File: config.mk
export PLATFORM = asap7
export DESIGN_NAME = axis_header_inserter
export DESIGN_NICKNAME = d
export VERILOG_FILES = /design/src/rtl/axis_pkg.sv /design/src/rtl/axis_pipe_reg.sv /design/src/rtl/axis_header_inserter.sv
export SDC_FILE = /design/constraint.sdc
export NUM_CORES = 1
export LEC_CHECK = 0
export ABC_CLOCK_PERIOD_IN_PS = 470
export BUFFER_PORTS_ARGS = -buffer_cell BUFx4_ASAP7_75t_R
export CORE_MARGIN = 1
export CORE_UTILIZATION = 57
export CORNER = TC
export DETAILED_ROUTE_END_ITERATION = 8
export MAX_ROUTING_LAYER = M5
export PLACE_DENSITY = 0.82
export SYNTH_ARGS = -nofsm -noshare
export SYNTH_HDL_FRONTEND = slang
export SYNTH_SLANG_ARGS = --single-unit
File: constraint.sdc
# times in ps, capacitances in fF
create_clock -name aclk -period 470 [get_ports aclk]
set_input_delay 94 -clock aclk [delete_from_list [all_inputs] [get_ports aclk]]
set_output_delay 94 -clock aclk [all_outputs]
set_load 0.5 [all_outputs]
File: src/rtl/axis_pkg.sv
// Shared types and helpers for the AXI-Stream header inserter.
package axis_pkg;

    typedef enum logic {
        S_HEADER,
        S_PAYLOAD
    } hdr_state_t;

    // Widest header the helper can build; both fields must fit in 32 bits.
    localparam int unsigned HDR_MAX_W = 64;

    function automatic logic [HDR_MAX_W-1:0] make_header(
        input logic [31:0] seq,
        input logic [31:0] len,
        input int unsigned len_width
    );
        return ({32'd0, seq} << len_width) | {32'd0, len};
    endfunction

endpackage

File: src/rtl/axis_pipe_reg.sv
// Single-entry AXI-Stream output register: loads when free, holds while stalled.
module axis_pipe_reg #(
    parameter int unsigned DATA_WIDTH = 16
) (
    input  logic                  aclk,
    input  logic                  areset,
    input  logic                  load_i,
    input  logic [DATA_WIDTH-1:0] data_i,
    input  logic                  last_i,
    input  logic                  ready_i,
    output logic                  valid_o,
    output logic [DATA_WIDTH-1:0] data_o,
    output logic                  last_o,
    output logic                  free_o
);

    logic                  valid_q, valid_d;
    logic [DATA_WIDTH-1:0] data_q, data_d;
    logic                  last_q, last_d;

    always_comb begin
        free_o  = !valid_q || ready_i;
        // The owner only raises load_i while free_o is high.
        valid_d = load_i || (valid_q && !ready_i);
        data_d  = load_i ? data_i : data_q;
        last_d  = load_i ? last_i : last_q;
    end

    always_ff @(posedge aclk or posedge areset) begin
        if (areset) begin
            valid_q <= 1'b0;
            data_q  <= '0;
            last_q  <= 1'b0;
        end else begin
            valid_q <= valid_d;
            data_q  <= data_d;
            last_q  <= last_d;
        end
    end

    assign valid_o = valid_q;
    assign data_o  = data_q;
    assign last_o  = last_q;

endmodule

File: src/rtl/axis_header_inserter.sv
// Prepends a {seq, length} header beat to each tlast-framed packet and flags
// packets whose payload length differs from the length carried in the header.
module axis_header_inserter
    import axis_pkg::*;
#(
    parameter int unsigned DATA_WIDTH = 16,
    parameter int unsigned LEN_WIDTH  = 8,
    parameter int unsigned SEQ_WIDTH  = 8
) (
    input  logic                  aclk,
    input  logic                  areset,
    input  logic [LEN_WIDTH-1:0]  length,
    input  logic [DATA_WIDTH-1:0] s_axis_tdata,
    input  logic                  s_axis_tvalid,
    input  logic                  s_axis_tlast,
    output logic                  s_axis_tready,
    output logic [DATA_WIDTH-1:0] m_axis_tdata,
    output logic                  m_axis_tvalid,
    output logic                  m_axis_tlast,
    input  logic                  m_axis_tready,
    output logic                  len_err,
    output logic [15:0]           err_count
);

    if (DATA_WIDTH < LEN_WIDTH + SEQ_WIDTH || LEN_WIDTH > 32 || SEQ_WIDTH > 32)
    begin : g_width_check
        $error("axis_header_inserter: DATA_WIDTH must hold LEN_WIDTH + SEQ_WIDTH");
    end

    hdr_state_t            state_q, state_d;
    logic [SEQ_WIDTH-1:0]  seq_q, seq_d;
    logic [LEN_WIDTH-1:0]  beat_cnt_q, beat_cnt_d;
    logic [LEN_WIDTH-1:0]  exp_len_q, exp_len_d;
    logic [15:0]           err_count_q, err_count_d;
    logic                  len_err_q, len_err_d;

    logic                  reg_free;
    logic                  reg_load;
    logic [DATA_WIDTH-1:0] reg_data;
    logic                  reg_last;
    logic [DATA_WIDTH-1:0] hdr_word;
    logic                  len_mismatch;

    assign hdr_word = DATA_WIDTH'(make_header(32'(seq_q), 32'(length), LEN_WIDTH));

    // Extra bit so a saturated counter still compares correctly.
    assign len_mismatch = ({1'b0, beat_cnt_q} + (LEN_WIDTH + 1)'(1)) != {1'b0, exp_len_q};

    always_comb begin
        state_d       = state_q;
        seq_d         = seq_q;
        beat_cnt_d    = beat_cnt_q;
        exp_len_d     = exp_len_q;
        err_count_d   = err_count_q;
        len_err_d     = 1'b0;
        reg_load      = 1'b0;
        reg_data      = s_axis_tdata;
        reg_last      = s_axis_tlast;
        s_axis_tready = 1'b0;

        unique case (state_q)
            S_HEADER: begin
                // Header only goes out once a payload beat is waiting.
                if (s_axis_tvalid && reg_free) begin
                    reg_load  = 1'b1;
                    reg_data  = hdr_word;
                    reg_last  = 1'b0;
                    exp_len_d = length;
                    state_d   = S_PAYLOAD;
                end
            end
            S_PAYLOAD: begin
                s_axis_tready = reg_free;
                if (s_axis_tvalid && reg_free) begin
                    reg_load = 1'b1;
                    if (beat_cnt_q != '1) begin
                        beat_cnt_d = beat_cnt_q + LEN_WIDTH'(1);
                    end
                    if (s_axis_tlast) begin
                        state_d    = S_HEADER;
                        seq_d      = seq_q + SEQ_WIDTH'(1);
                        beat_cnt_d = '0;
                        if (len_mismatch) begin
                            len_err_d = 1'b1;
                            if (err_count_q != 16'hFFFF) begin
                                err_count_d = err_count_q + 16'd1;
                            end
                        end
                    end
                end
            end
            default: state_d = S_HEADER;
        endcase
    end

    always_ff @(posedge aclk or posedge areset) begin
        if (areset) begin
            state_q     <= S_HEADER;
            seq_q       <= '0;
            beat_cnt_q  <= '0;
            exp_len_q   <= '0;
            err_count_q <= '0;
            len_err_q   <= 1'b0;
        end else begin
            state_q     <= state_d;
            seq_q       <= seq_d;
            beat_cnt_q  <= beat_cnt_d;
            exp_len_q   <= exp_len_d;
            err_count_q <= err_count_d;
            len_err_q   <= len_err_d;
        end
    end

    axis_pipe_reg #(
        .DATA_WIDTH(DATA_WIDTH)
    ) u_out_reg (
        .aclk    (aclk),
        .areset  (areset),
        .load_i  (reg_load),
        .data_i  (reg_data),
        .last_i  (reg_last),
        .ready_i (m_axis_tready),
        .valid_o (m_axis_tvalid),
        .data_o  (m_axis_tdata),
        .last_o  (m_axis_tlast),
        .free_o  (reg_free)
    );

    assign len_err   = len_err_q;
    assign err_count = err_count_q;

endmodule

# [Word-level counts from Yosys, hierarchy flattened]
# Index checks and enable logic that the tools add are counted.
[word_totals] output_inout_bits=36 regBits=60
[op_classes] reduce_logical=11 eq_ne=3 n_mux=15 bitwise_logic=2 n_addsub=4
[op_table] cell="2-to-1 mux 16 bit" count=2
[op_table] cell="adder 16 x 1 -> 16 bit (second input constant)" count=1
[op_table] cell="adder 8 x 1 -> 8 bit (second input constant)" count=2
[op_table] cell="2-to-1 mux 8 bit" count=2
[op_table] cell="inequality test 16 bit (second input constant)" count=1
[op_table] cell="bitwise OR 16 x 8 -> 16 bit" count=1
[op_table] cell="2-to-1 mux 1 bit" count=10
[op_table] cell="adder 8 x 1 -> 9 bit (second input constant)" count=1
[op_table] cell="inequality test 9 x 8 -> 1 bit" count=1
[op_table] cell="inequality test 8 bit (second input constant)" count=1
[op_table] cell="AND reduction 3 bit" count=2
[op_table] cell="AND reduction 5 bit" count=1
[op_table] cell="logical AND 1 bit" count=2
[op_table] cell="zero test 1 bit" count=2
[op_table] cell="logical OR 1 bit" count=2
[op_table] cell="case mux 1 bit (2 select lines)" count=1
[op_table] cell="AND reduction 2 bit" count=1
[op_table] cell="nonzero test 2 bit" count=1
[op_table] cell="inverter 1 bit" count=1

# [Depth between registers and ports, before layout]
[logic_depth] ltp_word=6 depth_mapped=10 mapped_depth_nobuf=7

# [Cells and area by module]
# Synthesis repeated with hierarchy kept, for this count alone.
[hier_totals] cells_unflattened=341 area_unflattened_um2=49.280
[modules_own_cells] module="axis_header_inserter" instances=1 seq_area_each_um2=15.921 cells_per_inst=262 area_each_um2=37.529
[modules_own_cells] module="axis_pipe_reg" instances=1 seq_area_each_um2=6.823 cells_per_inst=79 area_each_um2=11.751

# [Worst setup path after synthesis]
# Ideal clock, no wire load.
[synth_path] path_kind="register to register" startpoint="register err_count_q[0], in the netlist err_count[0]" endpoint="register err_count_q[1], in the netlist err_count[1]" path_buffers=1 setup_ps=24.8 t_arrival_ps=337.2 path_stages_with_launch=9 setup_slack_ps=108.0 period_less_slack_ps=362.0 cell_sequence="DFFASRHQNx1 > OR4x1 > OR4x1 > OR5x1 > OR2x2 > NOR2x2 > BUFx3 > OR3x1 > XNOR2x1"
[synth_via] elab_chain_len=2
[synth_lines] item="from (decl)" line_no="axis_header_inserter.sv:34" rtl="logic [15:0] err_count_q, err_count_d;"
[synth_lines] item="from (signal assigned)" line_no="axis_header_inserter.sv:109" rtl="err_count_q <= err_count_d;"
[synth_lines] item="branches (longest 2 deep; another with adder 16 x 1 -> 16 bit)"
# Parallel ways; which one is timed is not known.
# A chain may end at the register's enable or synchronous reset.

# [Worst setup path in the final report]
[layout_path] startpoint="register beat_cnt_q[0]" endpoint="register err_count_q[9], in the netlist err_count[9]"
[layout_via] elab_chain_len=3
[layout_lines] item="from (decl)" line_no="axis_header_inserter.sv:32" rtl="logic [LEN_WIDTH-1:0] beat_cnt_q, beat_cnt_d;"
[layout_lines] item="from (signal assigned)" line_no="axis_header_inserter.sv:107" rtl="beat_cnt_q <= beat_cnt_d;"
[layout_lines] item="adder 8 x 1 -> 9 bit" line_no="axis_header_inserter.sv:47" rtl="assign len_mismatch = ({1'b0, beat_cnt_q} + (LEN_WIDTH + 1)'(1)) != {1'b0, exp_len_q};"
[layout_lines] item="inequality test 9 x 8 -> 1 bit" line_no="axis_header_inserter.sv:47"
[layout_lines] item="AND reduction 5 bit (no source line)"
# No other way between the ends.

==> out/metrics.yaml <==
synth_comb_area_leader: "compound AO/OA/AOI/OAI gates"
start_util_pct: 58.8
clockPowerShare_pct: 23.1
area_growth_pct: 25.0
synth-seq-cells: 60
startpoint_type: "flop"
power.internal_w: 0.000350
p_total_w: 0.000516
cts_resized: 0
vias: 3236
synth_area_leader_cell: "DFFASRHQNx1"
synth-async-reset-ratio_pct: 100
viasPerCell: 6.26
clock_sinks: 60
period_share_pct: 86.7
rrSetupSlack_ps: 63
synth_area_sq_um: 47.6
coreArea_sq_um: 80.8
fin_tns_setup_ps: 0
drt.antenna.violating_nets: 0
syn_inst: 322
clk_pin_slew_ps: 32
grt_max_degree: 61
worstPathMaxFanout: 17
synthDistinctLibCells: 29
synth.top_cell.area_share_pct: 47.8
avgSynthCellArea_sq_um: 0.148
finalMaxSlewViolations: 0
p_sw_w: 0.000166
port_buffers: 64
period_needed_ps: 407
grt_pass1_wl_mm: 1.39
cts_root_buf: "BUFx2"
pwr-share-seq_pct: 43.2
numCtsBuffers: 9
grt_usage_pct: 11.3
status: "finished clean"
netSwitchingFraction_pct: 32.2
place.gp.congestion: 0.628
hpwlAfterDp_microns: 621
yosysWarnings: 1
cp-end-kind: "flop"
clock_skew_ps: 5.16
finalNetCount: 475
ioPinCount: 65
postCtsSetupRepairBufs: 0
hp-class: "flop to flop"
cp.required_ps: 515
clock_latency_ps: 61
power_density_nw_per_um2: 8680
firstDrtPassIters: 3
setup_viol: 0
num_antenna_cells: 0
fin_util_pct: 73.5
die_area_sq_um: 124
layout-drive-gt1-share_pct: 36.1
critPathKind: "flop to flop"
cts_hold_buf: 0
grt_pass1_vias: 2970
rsz0062_at_grt: "no"
drv_cap: 0
drc: 0
synthSimpleGateAreaFrac_pct: 16.9
slew-limit-headroom_pct: 20.9
h-tree-depth: 3
die_w_microns: 11.1
finalHoldViolCount: 0
finalInstanceArea_sq_um: 59.4
synth_xor_xnor_area_share_pct: 9.35
peakVddDrop_v: 0.00259
drtIter0Drc: 77
ys.flop_type: "DFFASRHQNx1"
postPlaceCellArea_sq_um: 57.6
synth-adder-area-share_pct: 0
rows: 33
fillers: 432
pwr-share-comb_pct: 33.7
gr-total-overflow: 0
clock_path_buffers: 2
max_freq_mhz: 2450
synth_compound_area_share_pct: 18.1
cts_tree: "built"
die_h_microns: 11.1
worst_slew_pin_slew_ps: 253
crit_arrival_ps: 452
yosysSeqAreaShare_pct: 47.8
leakage_nw: 43.4
wl_per_cell_microns: 1.59
postRouteWirelength_microns: 821
yosys-top-cells-area: "DFFASRHQNx1 (48%), OA21x2 (5.2%), INVx1 (5.0%)"
-- per-layer routing --
metal	wire length (microns)	vias up	GRT usage [%]
M1	-	1232	-
M2	309	1754	20.4
M3	390	205	16.1
M4	79	45	2.58
M5	41	0	3.80
M6	0	0	-
M7	0	-	-
-- layout make-up --
class | count | area [sq um] | area share (%)
Clock inverter | 1 | 0.0875 | 0.147
Clock buffer | 15 | 1.72 | 2.89
Sequential cell | 60 | 22.7 | 38.3
Multi-Input combinational cell | 193 | 21.1 | 35.5
Inverter | 54 | 2.38 | 4.00
Tap cell | 66 | 1.92 | 3.24
Tie cell | 60 | 2.62 | 4.42
Timing Repair Buffer | 68 | 6.88 | 11.6
-- placed cells by master (no fill, tap or decap), types with 15 or more instances in the layout --
cell         synthesis  routed
INVx1               54      53
NAND2x1             24      24
BUFx4                0      64
DFFASRHQNx1         60      60
OR2x2               17      17
AO21x1              17      17
OR3x1               15      15
TIEHIx1              1      60
OA21x2              24      24
-- Yosys cell counts (2+ instances only) --
cell and n:
DFFASRHQNx1 60, INVx1 54, NAND2x1 24, OA21x2 24, AO21x1 17, OR2x2 17
OR3x1 15, AOI21x1 11, OAI21x1 11, OR4x1 11, XNOR2x2 11, BUFx2 9
OA211x2 9, XNOR2x1 8, XOR2x2 8, NOR2x1 7, AND2x2 5, BUFx6f 4
OR5x1 4, AO32x1 3, AND4x1 2
-- critical path: stages (launching register included) --
cell	delay (ps)
DFFASRHQNx1	97
OR4x1	76
OA21x2	37
OA21x2	24
OA221x2	32
AO21x2	46
OR4x1	46
XNOR2x2	30
-- state kept, by name, summed over array words and instances (netlist names) --
register / flops
u_out_reg.data_o: 16
state_q: 1
err_count: 16
u_out_reg.valid_o: 1
beat_cnt_q: 8
exp_len_q: 8
seq_q: 8
len_err: 1
u_out_reg.last_o: 1
-- worst paths after layout --
path | start | to | cells after the start
min | u_out_reg.data_o[4] | u_out_reg.data_o[4] | 1
min in group asynchronous | areset | len_err | 2
max in group asynchronous | areset | u_out_reg.data_o[6] | 2
max reg2reg | beat_cnt_q[0] | err_count[9] | 7
max | beat_cnt_q[0] | err_count[9] | 7
min reg2reg | u_out_reg.data_o[4] | u_out_reg.data_o[4] | 1
-- cell families (layout without fill, tap and decap cells) --
kind of cell    after synthesis  in the layout
flops                        60             60
simple gates                 87             87
other cells                   1             60
xor+xnor                     27             27
buf+inv                      68            138
compound gates               79             79
-- through the flow --
step | worst slack [ps] | hold WS, ps | cells
floorplan | 108 | 56.0 | 381
global placement | 75.9 | 57.4 | 501
detailed placement | 69.5 | 58.2 | 501
global route | 53.6 | 52.6 | 517
finish | 62.6 | 55.9 | 517
CTS | 66.1 | 56.1 | 517
-- power groups by stage --
stage | combinational (W) | sequential [W] | clock [W]
floorplan | 0.000142 | 0.000216 | 0
global placement | 0.000172 | 0.000225 | 0
detailed placement | 0.000174 | 0.000227 | 0
CTS | 0.000175 | 0.000223 | 0.000120
global route | 0.000183 | 0.000226 | 0.000125
finish | 0.000174 | 0.000223 | 0.000119
(Power assumes the default switching activity.)
